===== config.mk =====
export PLATFORM = ihp-sg13g2
export DESIGN_NAME = text_terminal_writer
export DESIGN_NICKNAME = d
export VERILOG_FILES = /design/src/rtl/term_pkg.sv /design/src/rtl/text_terminal_writer.sv
export SDC_FILE = /design/constraint.sdc
export NUM_CORES = 1
export LEC_CHECK = 0
export BUFFER_PORTS_ARGS = -buffer_cell sg13g2_buf_2
export CAP_MARGIN = 20
export CORE_MARGIN = 20
export CORE_UTILIZATION = 25
export DETAILED_ROUTE_END_ITERATION = 12
export PLACE_DENSITY_LB_ADDON = 0.15
export SKIP_CTS_REPAIR_TIMING = 1
export SLEW_MARGIN = 20
export SYNTH_ARGS = -nofsm -noshare
export SYNTH_HDL_FRONTEND = slang
export SYNTH_SLANG_ARGS = --single-unit
export TNS_END_PERCENT = 1

===== constraint.sdc =====
create_clock -name clk -period 1.85 [get_ports clk]
set_input_delay 0.0925 -clock clk [delete_from_list [all_inputs] [get_ports clk]]
set_output_delay 0.0925 -clock clk [all_outputs]
set_load 0.05 [all_outputs]

===== src/rtl/term_pkg.sv =====
// rtl/term_pkg.sv - shared ASCII codes and FSM state type for the text terminal writer
package term_pkg;

    localparam logic [7:0] ASCII_BS    = 8'h08;
    localparam logic [7:0] ASCII_LF    = 8'h0A;
    localparam logic [7:0] ASCII_CR    = 8'h0D;
    localparam logic [7:0] ASCII_SPACE = 8'h20;
    localparam logic [7:0] ASCII_TILDE = 8'h7E;

    typedef enum logic [1:0] {
        CLEAR_ALL  = 2'd0,
        IDLE       = 2'd1,
        CLEAR_LINE = 2'd2
    } term_state_t;

endpackage


===== src/rtl/text_terminal_writer.sv =====
// rtl/text_terminal_writer.sv - ASCII byte stream to character-buffer cell writes and cursor
module text_terminal_writer
    import term_pkg::*;
#(
    parameter int         CHAR_HORZ_CNT = 80,
    parameter int         CHAR_VERT_CNT = 30,
    parameter int         CHAR_HORZ_W   = $clog2(CHAR_HORZ_CNT),
    parameter int         CHAR_VERT_W   = $clog2(CHAR_VERT_CNT),
    parameter logic [7:0] CLEAR_CHAR    = 8'h20
) (
    input  logic                   clk,
    input  logic                   rst,
    input  logic                   in_valid,
    input  logic [7:0]             in_data,
    output logic                   in_ready,
    output logic                   char_write_en,
    output logic [CHAR_HORZ_W-1:0] char_hpos,
    output logic [CHAR_VERT_W-1:0] char_vpos,
    output logic [7:0]             char_symbol,
    output logic                   cursor_en,
    output logic [CHAR_HORZ_W-1:0] cursor_hpos,
    output logic [CHAR_VERT_W-1:0] cursor_vpos
);

    localparam logic [CHAR_HORZ_W-1:0] COL_LAST = CHAR_HORZ_W'(CHAR_HORZ_CNT - 1);
    localparam logic [CHAR_VERT_W-1:0] ROW_LAST = CHAR_VERT_W'(CHAR_VERT_CNT - 1);

    term_state_t            r_state;
    term_state_t            w_state_nxt;

    logic [CHAR_HORZ_W-1:0] r_cur_col,  w_cur_col;
    logic [CHAR_VERT_W-1:0] r_cur_row,  w_cur_row;
    logic [CHAR_HORZ_W-1:0] r_clr_col,  w_clr_col;
    logic [CHAR_VERT_W-1:0] r_clr_row,  w_clr_row;
    // Set once the final clear strobe has been issued; the following cycle
    // returns to IDLE so in_ready rises the cycle after the last strobe.
    logic                   r_clr_done, w_clr_done;

    logic                   r_in_ready;
    logic                   r_char_we,  w_char_we;
    logic [CHAR_HORZ_W-1:0] r_char_hpos, w_char_hpos;
    logic [CHAR_VERT_W-1:0] r_char_vpos, w_char_vpos;
    logic [7:0]             r_char_symbol, w_char_symbol;
    logic                   w_row_adv;
    logic                   w_printable;

    assign w_printable = (in_data >= ASCII_SPACE) && (in_data <= ASCII_TILDE);

    // State register
    always_ff @(posedge clk) begin
        if (rst) begin
            r_state <= CLEAR_ALL;
        end else begin
            r_state <= w_state_nxt;
        end
    end

    // Next state, next cursor/clear counters and next write strobe
    always_comb begin
        w_state_nxt   = r_state;
        w_cur_col     = r_cur_col;
        w_cur_row     = r_cur_row;
        w_clr_col     = r_clr_col;
        w_clr_row     = r_clr_row;
        w_clr_done    = r_clr_done;
        w_char_we     = 1'b0;
        w_char_hpos   = r_char_hpos;
        w_char_vpos   = r_char_vpos;
        w_char_symbol = r_char_symbol;
        w_row_adv     = 1'b0;

        case (r_state)
            CLEAR_ALL: begin
                if (r_clr_done) begin
                    w_clr_done  = 1'b0;
                    w_state_nxt = IDLE;
                end else begin
                    w_char_we     = 1'b1;
                    w_char_hpos   = r_clr_col;
                    w_char_vpos   = r_clr_row;
                    w_char_symbol = CLEAR_CHAR;
                    if (r_clr_col == COL_LAST) begin
                        w_clr_col = '0;
                        if (r_clr_row == ROW_LAST) begin
                            w_clr_row  = '0;
                            w_clr_done = 1'b1;
                        end else begin
                            w_clr_row = r_clr_row + 1'b1;
                        end
                    end else begin
                        w_clr_col = r_clr_col + 1'b1;
                    end
                end
            end

            IDLE: begin
                if (in_valid) begin
                    if (w_printable) begin
                        w_char_we     = 1'b1;
                        w_char_hpos   = r_cur_col;
                        w_char_vpos   = r_cur_row;
                        w_char_symbol = in_data;
                        if (r_cur_col == COL_LAST) begin
                            w_cur_col = '0;
                            w_row_adv = 1'b1;
                        end else begin
                            w_cur_col = r_cur_col + 1'b1;
                        end
                    end else if (in_data == ASCII_CR) begin
                        w_cur_col = '0;
                    end else if (in_data == ASCII_LF) begin
                        w_row_adv = 1'b1;
                    end else if (in_data == ASCII_BS) begin
                        // Backspace never climbs to the previous row.
                        if (r_cur_col != '0) begin
                            w_cur_col     = r_cur_col - 1'b1;
                            w_char_we     = 1'b1;
                            w_char_hpos   = r_cur_col - 1'b1;
                            w_char_vpos   = r_cur_row;
                            w_char_symbol = CLEAR_CHAR;
                        end
                    end
                end

                if (w_row_adv) begin
                    if (r_cur_row == ROW_LAST) begin
                        // Screen wrap: the new top row holds stale text, blank it.
                        w_cur_row   = '0;
                        w_clr_col   = '0;
                        w_clr_done  = 1'b0;
                        w_state_nxt = CLEAR_LINE;
                    end else begin
                        w_cur_row = r_cur_row + 1'b1;
                    end
                end
            end

            CLEAR_LINE: begin
                if (r_clr_done) begin
                    w_clr_done  = 1'b0;
                    w_state_nxt = IDLE;
                end else begin
                    w_char_we     = 1'b1;
                    w_char_hpos   = r_clr_col;
                    w_char_vpos   = r_cur_row;
                    w_char_symbol = CLEAR_CHAR;
                    if (r_clr_col == COL_LAST) begin
                        w_clr_col  = '0;
                        w_clr_done = 1'b1;
                    end else begin
                        w_clr_col = r_clr_col + 1'b1;
                    end
                end
            end

            default: begin
                w_state_nxt = CLEAR_ALL;
            end
        endcase
    end

    // Datapath and output registers
    always_ff @(posedge clk) begin
        if (rst) begin
            r_cur_col     <= '0;
            r_cur_row     <= '0;
            r_clr_col     <= '0;
            r_clr_row     <= '0;
            r_clr_done    <= 1'b0;
            r_in_ready    <= 1'b0;
            r_char_we     <= 1'b0;
            r_char_hpos   <= '0;
            r_char_vpos   <= '0;
            r_char_symbol <= '0;
        end else begin
            r_cur_col     <= w_cur_col;
            r_cur_row     <= w_cur_row;
            r_clr_col     <= w_clr_col;
            r_clr_row     <= w_clr_row;
            r_clr_done    <= w_clr_done;
            r_in_ready    <= (w_state_nxt == IDLE);
            r_char_we     <= w_char_we;
            r_char_hpos   <= w_char_hpos;
            r_char_vpos   <= w_char_vpos;
            r_char_symbol <= w_char_symbol;
        end
    end

    assign in_ready      = r_in_ready;
    assign cursor_en     = r_in_ready;
    assign char_write_en = r_char_we;
    assign char_hpos     = r_char_hpos;
    assign char_vpos     = r_char_vpos;
    assign char_symbol   = r_char_symbol;
    assign cursor_hpos   = r_cur_col;
    assign cursor_vpos   = r_cur_row;

endmodule

== After elaboration in Yosys (flattened, before gate mapping) ==
Index checks and enable logic that the tools add are counted.
W data, S select, Z words.

* Bits in writable memories: 0
* Register bits after elaboration: 49
* Output and inout bits: 35
* Input port bits: 11
* Bits in latches: 0
* Memory bits (read-only): 0
* Memories: 0
* Word-level logic and storage cells: 116

* $mul: 0
* Add/subtract/negate cells: 5
* $lt $le $gt $ge: 2
* Shift operators: 0
* Muxes and demuxes: 61
* Div/mod/pow operators: 0
* Equality and inequality tests: 21
* Reductions and logical operators: 15
* Bitwise operators: 1

{| class="wikitable"
|+ Operators with widths
! operator !! number
|-
| $mux W7 || 14
|-
| $mux W8 || 7
|-
| $mux W5 || 10
|-
| $pmux W7 S2 || 2
|-
| $eq A8 B4 Y1 const B || 3
|-
| $mux W1 || 20
|-
| $pmux W8 S2 || 1
|-
| $ne A3 B3 Y1 const B || 5
|-
| $pmux W5 S3 || 1
|-
| $add A7 B1 Y7 const B || 2
|-
| $eq A7 B7 Y1 const B || 2
|-
| $add A5 B1 Y5 const B || 2
|-
| $eq A5 B5 Y1 const B || 2
|-
| $ne A2 B2 Y1 const B || 5
|-
| $reduce_bool A3 Y1 || 3
|-
| $ge A8 B6 Y1 const B || 1
|-
| $le A8 B7 Y1 const B || 1
|-
| $reduce_and A8 Y1 || 1
|-
| $reduce_and A7 Y1 || 1
|-
| $reduce_bool A7 Y1 || 1
|-
| $sub A7 B1 Y7 const B || 1
|-
| $mux W2 || 3
|-
| $reduce_and A3 Y1 || 2
|-
| $reduce_and A5 Y1 || 1
|-
| other kinds (13) || 14
|}

== Logic depth before layout (Yosys ltp) ==
Gate-level depths: netlist of the first run.

* Word-level depth: 9
* Gate-level depth with buffers: 9
* Mapped depth without buffers: 6

== Worst setup path before layout of the first run ==
Ideal clock, no wire load.

* Kind: reg2reg
* Start point: register r_cur_col[2], in the netlist cursor_hpos[2]
* End point: register r_cur_row[4], in the netlist cursor_vpos[4]
* Buffers on the path: 2
* Library setup time: 0.117 ns
* Cell stages (with the launch flop): 9
* Period minus slack after synthesis: 1.520 ns
* Arrival: 1.403 ns
* Data required time: 1.733 ns
* Slack: 0.330 ns
* Path through: dfrbpq_1 > buf_2 > and4_1 > and3_1 > a21o_1 > buf_2 > nand4_1 > mux2_1 > and2_1

* Word-level cells in the longest chain between the ends: 6

{| class="wikitable"
|+ Ends and longest elaborated chain
! what !! line !! source
|-
| start, declared || text_terminal_writer.sv:31 || <nowiki>logic [CHAR_HORZ_W-1:0] r_cur_col, w_cur_col;</nowiki>
|-
| start signal, assigned || text_terminal_writer.sv:176 || <nowiki>r_cur_col <= w_cur_col;</nowiki>
|-
| $eq A7 B7 Y1 || text_terminal_writer.sv:103 || <nowiki>if (r_cur_col == COL_LAST) begin</nowiki>
|-
| $mux W1 || text_terminal_writer.sv:103 ||
|-
| $mux W1 || text_terminal_writer.sv:98 || <nowiki>if (w_printable) begin</nowiki>
|-
| $mux W1 || text_terminal_writer.sv:97 || <nowiki>if (in_valid) begin</nowiki>
|-
| $mux W1 || text_terminal_writer.sv:72 || <nowiki>case (r_state)</nowiki>
|-
| $reduce_and A2 Y1 (no line) || -- ||
|-
| end signal, assigned || text_terminal_writer.sv:177 || <nowiki>r_cur_row <= w_cur_row;</nowiki>
|-
| end, declared || text_terminal_writer.sv:32 || <nowiki>logic [CHAR_VERT_W-1:0] r_cur_row, w_cur_row;</nowiki>
|}

Every way passes these cells. The select of a mux whose other input is x is not followed.
A chain may end at the register's enable or synchronous reset.

== Final worst setup path of the first run ==
* Start point: register r_cur_col[4], in the netlist cursor_hpos[4]
* End point: register r_char_symbol[4], in the netlist char_symbol[4]

* Word-level cells in the longest chain between the ends: 3

{| class="wikitable"
|+ Ends and longest elaborated chain
! what !! line !! source
|-
| $reduce_bool A7 Y1 || text_terminal_writer.sv:115 || <nowiki>if (r_cur_col != '0) begin</nowiki>
|-
| $ne A3 B3 Y1 (no line) || -- ||
|-
| $reduce_and A7 Y1 (no line) || -- ||
|-
| end signal, assigned || text_terminal_writer.sv:185 || <nowiki>r_char_symbol <= w_char_symbol;</nowiki>
|-
| end, declared || text_terminal_writer.sv:43 || <nowiki>logic [7:0] r_char_symbol, w_char_symbol;</nowiki>
|}

Every way passes these cells.

==> results.ini, run 1 <==
[synth]
synth_ff_type=dfrbpq_1
synth-simple-area-share_pct=30.9
synthMuxAreaShare_pct=1.01
synth_xor_area_share_pct=1.61
ys_seq_area_share_pct=42.6
synthTopCellsByArea=dfrbpq_1, a21oi_1, o21ai_1, nor2_1, nand2_1
yosys_warnings=1
synth_cell_types=34
avgSynthCellArea_um2=14.4
syn_area_um2=5400
syn_inst=374
synthMostInstantiatedCell=dfrbpq_1
synth_comb_area_leader=simple AND/OR/NAND/NOR gates
synth_common_cells=dfrbpq_1, a21oi_1, nor2_1, o21ai_1, nand2_1
synth_compound_area_share_pct=17.7
yosysTopAreaCellShare_pct=42.6
ys_ff_latch=47
yosysTopAreaCell=dfrbpq_1

[die]
die-area_um2=35000
start_util_pct=25.7
ios=46
fp.coreArea_um2=21000
taps=0
rows=38
dieWidth_um=187
die_h_um=187

[outcome]
status=complete, no violations

[sta]
rsz0062_at_grt=no
worst_slew_pin_slew_ps=433
maxSlewHeadroom_pct=82.7
setup_viol=0
whs_ps=116
drv_fanout=0
fin_ws_ps=312
setup_tns_ps=0
final_min_period_over_clock_period_pct=83.2
fmax_mhz=650
skew_ps=6.92
finalCriticalPeriod_ps=1540
maxSlewViolCount=0
hold_viol_final=0

[layout]
final_cells=482
fin_nets=494
final_util_pct=30.1
layout-drive-gt1-share_pct=12.0
synthToLayoutAreaGrowth_pct=17.2
n_antenna_cell=0

[route]
wl_um=12500
dr_total_vias=2860
routedWlPerCell_um=25.9
ant_nets=0
drtIter0Drc=128
drt_first_pass_iters=5
viasPerCell=5.93
drc_errors=0

[run]
maxCapViolations=0

[placement]
port_buffers=44
dpl.hpwl_um=9830
dp_slack_ps=199
dp.cells=472
place_congestion=0.476

[power_and_ir_drop]
p_seq_share_pct=65.9
power.internal_uw=1770
sw_frac_of_total_pct=16.0
leakagePower_uw=0.931
comb_power_share_pct=4.3
clkPwrFrac_pct=29.9
power_density_nw_per_um2=333
ir_drop_mv=2.98
netSwitchingPower_uw=338

[global_route]
grt_pass1_vias=2972
grt_overflow=0
antenna_found_initial=0
grt_max_degree=9
grtUsageTotal_pct=5.10
grt_pass1_wl_um=19800

[critical_path]
critPathCaptureType=register
setup.worst_path.class=register to register
cp-start-kind=register
reg2reg_slack_ps=310
cp.arrival_ps=1590
critPathMaxStageDelay_ps=230
worstPathMaxFanout=8
worstPathCellList=nor2_1 -> nand3b_1 -> a21o_2 -> a21oi_2 -> buf_1 -> nand2_1 -> a21oi_1
worstPathRequired_ps=1900
cpLargestDelayFamily=simple AND/OR/NAND/NOR gates
critPathBufInv=1
cpMaxStageDelayCell=dfrbpq_1

[clocking]
worstSkewPairLatency_ps=180
cts_buffers=9
clock_path_buffers=2
tritoncts=done
clkTransAtPathRegs_ps=30
clock_sinks=47
clockRootBuffer=buf_8
htreeDepth=3

[min_path]
hp-class=input port to register

==> area by class of cell <==
cell class | count | area (µm²)
tie | 48 | 348
multi-input combinational | 290 | 2770
inverter | 12 | 65.3
sequential | 47 | 2300
fill | 1468 | 14700
timing repair buffer | 75 | 626
clock inverter | 1 | 5.44
clock buffer | 9 | 212
==> per-layer routing <==
metal | wire length, µm | up-vias | share of wire, % | track usage (%)
Metal5 | 0 | - | 0 | 0
Metal4 | 324 | 0 | 2.6 | 0
Metal3 | 5610 | 50 | 45 | 8.18
Metal2 | 6540 | 1285 | 52 | 12.7
Metal1 | - | 1525 | - | -
==> state kept, by name, summed over array words and instances (netlist names) <==
name and count:
r_clr_col 7, char_write_en 1, r_state 1, char_hpos 7
r_clr_done 1, cursor_en 1, char_vpos 5, cursor_vpos 5
r_clr_row 5, cursor_hpos 7, char_symbol 7
==> path summary, 6_finish.rpt <==
kind | start | end | cells after the start
setup / recovery | cursor_hpos[4] | char_symbol[4] | 7
hold / removal | in_data[2] | char_symbol[2] | 3
setup reg to reg | cursor_hpos[4] | char_symbol[4] | 7
hold reg to reg | char_symbol[0] | char_symbol[0] | 2
==> per-stage QoR <==
step / area, µm² / power (µW)
3_5_place_dp: 6110 / 1490
5_1_grt: 6330 / 2190
6_report: 6330 / 2110
2_1_floorplan: 5740 / 1460
3_3_place_gp: 6110 / 1490
4_1_cts: 6330 / 2140
==> cells in the final DEF (no fill, tap or decap), drive strengths merged, types with 7 or more instances in the layout <==
cell     n
a221oi  10
nand2b  17
dfrbpq  47
o21ai   38
nand4   10
tiehi   47
nor2    38
a21oi   40
nand3   21
nor3    13
nand2   35
inv     13
and2    14
and3     7
nor2b   11
buf     84
==> cell families after synthesis <==
logic type	after synthesis
other	2
DFF	47
buffers and inverters	35
and+or+nand+nor	185
muxes	3
xor gates and xnor gates	6
AOI/OAI and AO/OA	96
==> power groups by stage <==
stage	logic [µW]	registers (µW)	clock network [µW]
after CTS	90.7	1390	655
after global placement	91.6	1400	0
after global routing	103	1390	696
after floorplan	51.6	1410	0
final	90.3	1390	630
after detailed placement	90.7	1400	0
==> worst register-to-register path: stages, from the launching register on <==
cell	delay, ps
dfrbpq_1	230
nor2_1	200
nand3b_1	220
a21o_2	210
a21oi_2	160
buf_1	210
nand2_1	90
a21oi_1	80
No activity file was read; power rests on OpenSTA's default activity.
==> run 2, diff against run 1 <==
==> constraint.sdc (replaced) <==
create_clock -name clk -period 1.35 [get_ports clk]
set_input_delay 0.0675 -clock clk [delete_from_list [all_inputs] [get_ports clk]]
set_output_delay 0.0675 -clock clk [all_outputs]
set_load 0.05 [all_outputs]
==> results.ini, run 2 (synthesis results as in run 1) <==
[route]
viasPerCell=5.70
routedWlPerCell_um=24.4
drt_first_pass_iters=4
wl_um=12900
metal3_length_um=5850
metal2_length_um=6790
drtIter0Drc=88
drc_errors=0
ant_nets=0
dr_total_vias=2996
wl_metal4_um=207

[layout]
regArea_um2=2310
layout_common_cells=buf_1, buf_2, tiehi, dfrbpq_1, o21ai_1
synthToLayoutAreaGrowth_pct=24.8
fin_area_um2=6740
final_util_pct=32.1
multiInputGateArea_um2=2800
n_antenna_cell=0
nFillCells=1475
layout-drive-gt1-share_pct=14.6
layout_commonest_cell=buf_1
fin_nets=532

[global_route]
grtUsageTotal_pct=5.14
grt_pass1_wl_um=20100
grt_max_degree=9
grt_pass1_vias=3119
grt_overflow=0
antenna_found_initial=0

[critical_path]
reg2reg_depth=7
reg2reg_slack_ps=80
cpMaxStageDelayCell=dfrbpq_2
r2r_start=cursor_hpos[3]
setup.worst_path.class=register to register
cp.arrival_ps=1330
critPathCapture=char_symbol[0]
critPathBufInv=1
cpLargestDelayFamily=simple AND/OR/NAND/NOR gates
worstPathCellList=nor4_2 -> nand3b_1 -> a21o_2 -> a21oi_2 -> buf_8 -> nand2_1 -> a21oi_2
worstPathRequired_ps=1400
critPathMaxStageDelay_ps=210
critPathLaunch=cursor_hpos[3]
cp-start-kind=register
critPathCaptureType=register
worstPathMaxFanout=7
path_depth=7
r2r-end=char_symbol[0]
crit_path_frequent_cell=a21oi_2

[placement]
port_buffers=44
dpl.hpwl_um=10200
place_congestion=0.477
postPlaceCellArea_um2=6410

[min_path]
hp-class=input port to register

[sta]
setup_tns_ps=0
hold_viol_final=0
maxSlewViolCount=0
drv_fanout=0
worst_slew_pin_slew_ps=271
fmax_mhz=784
finalCriticalPeriod_ps=1270
final_min_period_over_clock_period_pct=94.4
skew_ps=7.49
whs_ps=86.4
setup_viol=0
maxSlewHeadroom_pct=89.2
rsz0062_at_grt=yes

[clocking]
cts_buffers=9
clock_path_buffers=2
clock_sinks=47
clockRootBuffer=buf_8
clkTransAtPathRegs_ps=40
htreeDepth=3
worstSkewPairLatency_ps=180
tritoncts=done

[die]
fp.coreArea_um2=21000
start_util_pct=25.7
die_h_um=187
taps=0
rows=38
die-area_um2=35000
dieWidth_um=187
ios=46

[power_and_ir_drop]
total_power_uw=2970
leakagePower_uw=0.903
power_density_nw_per_um2=441
ir_drop_mv=5.44

[outcome]
status=complete, no violations

[run]
maxCapViolations=0

==> run 2: cell count changes in the layout (fill, tap and decap cells not counted), sizes merged <==
cell | previous run | this run
buf | 84 | 128
==> run 2: worst reg2reg max path, stage by stage, from the launching register on <==
cell,delay [ps]
dfrbpq_2,210
nor4_2,170
nand3b_1,160
a21o_2,200
a21oi_2,150
buf_8,130
nand2_1,80
a21oi_2,60
==> run 2: where the power goes <==
part | total, µW | internal (µW) | switching, µW
clock | 930 | 543 | 386
sequential | 1900 | 1900 | 5.64
combinational | 140 | 47.2 | 92.5
total | 2970 | 2490 | 485
==> run 2: per-stage QoR <==
stage / cells / setup WS (ps)
floorplan: 420 / -113
global placement: 506 / 5.33
detailed placement: 506 / -14.6
CTS: 522 / 38.3
global route: 526 / -18.6
finish: 526 / 75.1
==> run 2: per-layer routing <==
layer / part of all wire [%] / global-route usage (%)
Metal4: 1.6 / 0.117
Metal5: 0 / 0
Metal3: 46 / 8.53
Metal2: 53 / 12.3
==> run 2: area by class of cell <==
| class | instances | share of cell area [%] |
|---|---|---|
| flip-flops and latches | 47 | 34.2 |
| tie cells | 48 | 5.17 |
| clock buffers | 15 | 3.79 |
| multi-input cells | 290 | 41.5 |
| clock inverters | 1 | 0.0807 |
| repair buffers | 113 | 14.3 |
| inverters | 12 | 0.969 |
==> run 2: worst min path at each step <==
stage               start        endpoint  cells after the start
2_1_floorplan  in_data[0]  char_symbol[0]                      2
5_1_grt        in_data[4]  char_symbol[4]                      3
6_report              rst      r_state[1]                      2
3_3_place_gp   in_data[4]  char_symbol[4]                      3
4_1_cts        in_data[2]  char_symbol[2]                      3
3_5_place_dp   in_data[2]  char_symbol[2]                      3
==> run 3, diff against run 2 <==
--- a/config.mk
+++ b/config.mk
@@ -7,6 +7,7 @@
 export LEC_CHECK = 0
 export BUFFER_PORTS_ARGS = -buffer_cell sg13g2_buf_2
 export CAP_MARGIN = 20
+export CORE_ASPECT_RATIO = 0.6
 export CORE_MARGIN = 20
 export CORE_UTILIZATION = 25
 export DETAILED_ROUTE_END_ITERATION = 12
==> results.ini, run 3 (synthesis results as in run 1) <==
[power_and_ir_drop]
leakagePower_uw=0.896
power_density_nw_per_um2=440
ir_drop_mv=12.4

[route]
dr_total_vias=3000
viasPerCell=5.70
routedWlPerCell_um=25.1
drtIter0Drc=126
wl_um=13200
drc_errors=0
ant_nets=0
drt_first_pass_iters=4

[clocking]
clock_path_buffers=2
clock_sinks=47
htreeDepth=3
worstSkewPairLatency_ps=180
clkTransAtPathRegs_ps=30
tritoncts=done
cts_buffers=9
clockRootBuffer=buf_8

[critical_path]
critPathBufInv=1
worstPathCellList=nor4_2 -> nand3b_1 -> a21o_2 -> a21o_2 -> buf_8 -> and3_1 -> nor3_2
reg2reg_depth=7
r2r-end=char_symbol[5]
setup.worst_path.class=register to register
cpLargestDelayFamily=simple AND/OR/NAND/NOR gates
critPathLaunch=cursor_hpos[1]
worstPathMaxFanout=8
critPathMaxStageDelay_ps=210
worstPathRequired_ps=1400
path_depth=7
cp.arrival_ps=1370
r2r_start=cursor_hpos[1]
cp-start-kind=register
crit_path_frequent_cell=a21o_2
critPathCapture=char_symbol[5]
critPathCaptureType=register
cpMaxStageDelayCell=a21o_2
reg2reg_slack_ps=30

[sta]
setup_viol=0
drv_fanout=0
rsz0062_at_grt=yes
maxSlewHeadroom_pct=90.8
fin_ws_ps=31.3
final_min_period_over_clock_period_pct=97.7
maxSlewViolCount=0
finalCriticalPeriod_ps=1320
skew_ps=5.49
hold_viol_final=0
worst_slew_pin_slew_ps=231
fmax_mhz=758

[placement]
dpl.hpwl_um=10700
dp.cells=507
place_congestion=0.478
dp_slack_ps=13.6
port_buffers=44
postPlaceCellArea_um2=6410

[die]
fp.coreArea_um2=20800
taps=0
start_util_pct=26.0
dieWidth_um=230
die_h_um=154
ios=46
die-area_um2=35300
rows=29

[layout]
regArea_um2=2310
fin_nets=532
n_antenna_cell=0
fin_area_um2=6750
multiInputGateArea_um2=2790
layout-drive-gt1-share_pct=15.4
synthToLayoutAreaGrowth_pct=25.0
layout_common_cells=buf_1, buf_2, tiehi, dfrbpq_1
final_util_pct=32.5
layout_commonest_cell=buf_1
final_cells=526
nFillCells=1425

[global_route]
grt_max_degree=9
grt_pass1_vias=3194
grtUsageTotal_pct=5.14
grt_overflow=0
grt_pass1_wl_um=20500
antenna_found_initial=0

[run]
maxCapViolations=0

[min_path]
hp-class=input port to register

[outcome]
status=complete, no violations

==> run 3: through the flow <==
stage / TNS, ps / hold WS [ps] / power (µW)
5_1_grt: -61.2 / 64.4 / 3060
6_report: 0 / 66.6 / 2970
3_3_place_gp: 0 / 262 / 2050
3_5_place_dp: 0 / 257 / 2060
4_1_cts: -5.35 / 56.7 / 2990
2_1_floorplan: -2010 / 181 / 2000
==> run 3: how the worst min path moves through the flow <==
stage	startpoint	endpoint	slack, ps	cells past startpoint
floorplan	in_data[0]	char_symbol[0]	180	2
detailed placement	rst	r_clr_col[3]	260	2
global route	rst	r_clr_col[3]	60	2
CTS	rst	r_clr_col[3]	60	2
finish	rst	r_clr_col[3]	70	2
global placement	rst	r_clr_col[3]	260	2
==> run 3: report_power, final <==
group | internal, µW | total [µW] | switching, µW
Combinational | 45.4 | 139 | 93.9
Sequential | 1900 | 1900 | 4.02
Clock | 543 | 933 | 389
==> run 3: cell type report <==
type,count,share of cell area [%]
tie cells,48,5.16
clock inverters,1,0.0806
multi-input cells,290,41.4
clock buffers,15,3.79
inverters,12,0.967
flip-flops and latches,47,34.2
repair buffers,113,14.5
==> run 3: per-layer routing <==
layer / vias up / track usage [%] / wire, µm
Metal5: - / 0 / 0
Metal4: 0 / 0 / 40
Metal3: 24 / 10.3 / 7140
Metal2: 1369 / 10.1 / 6010
Metal1: 1607 / - / -
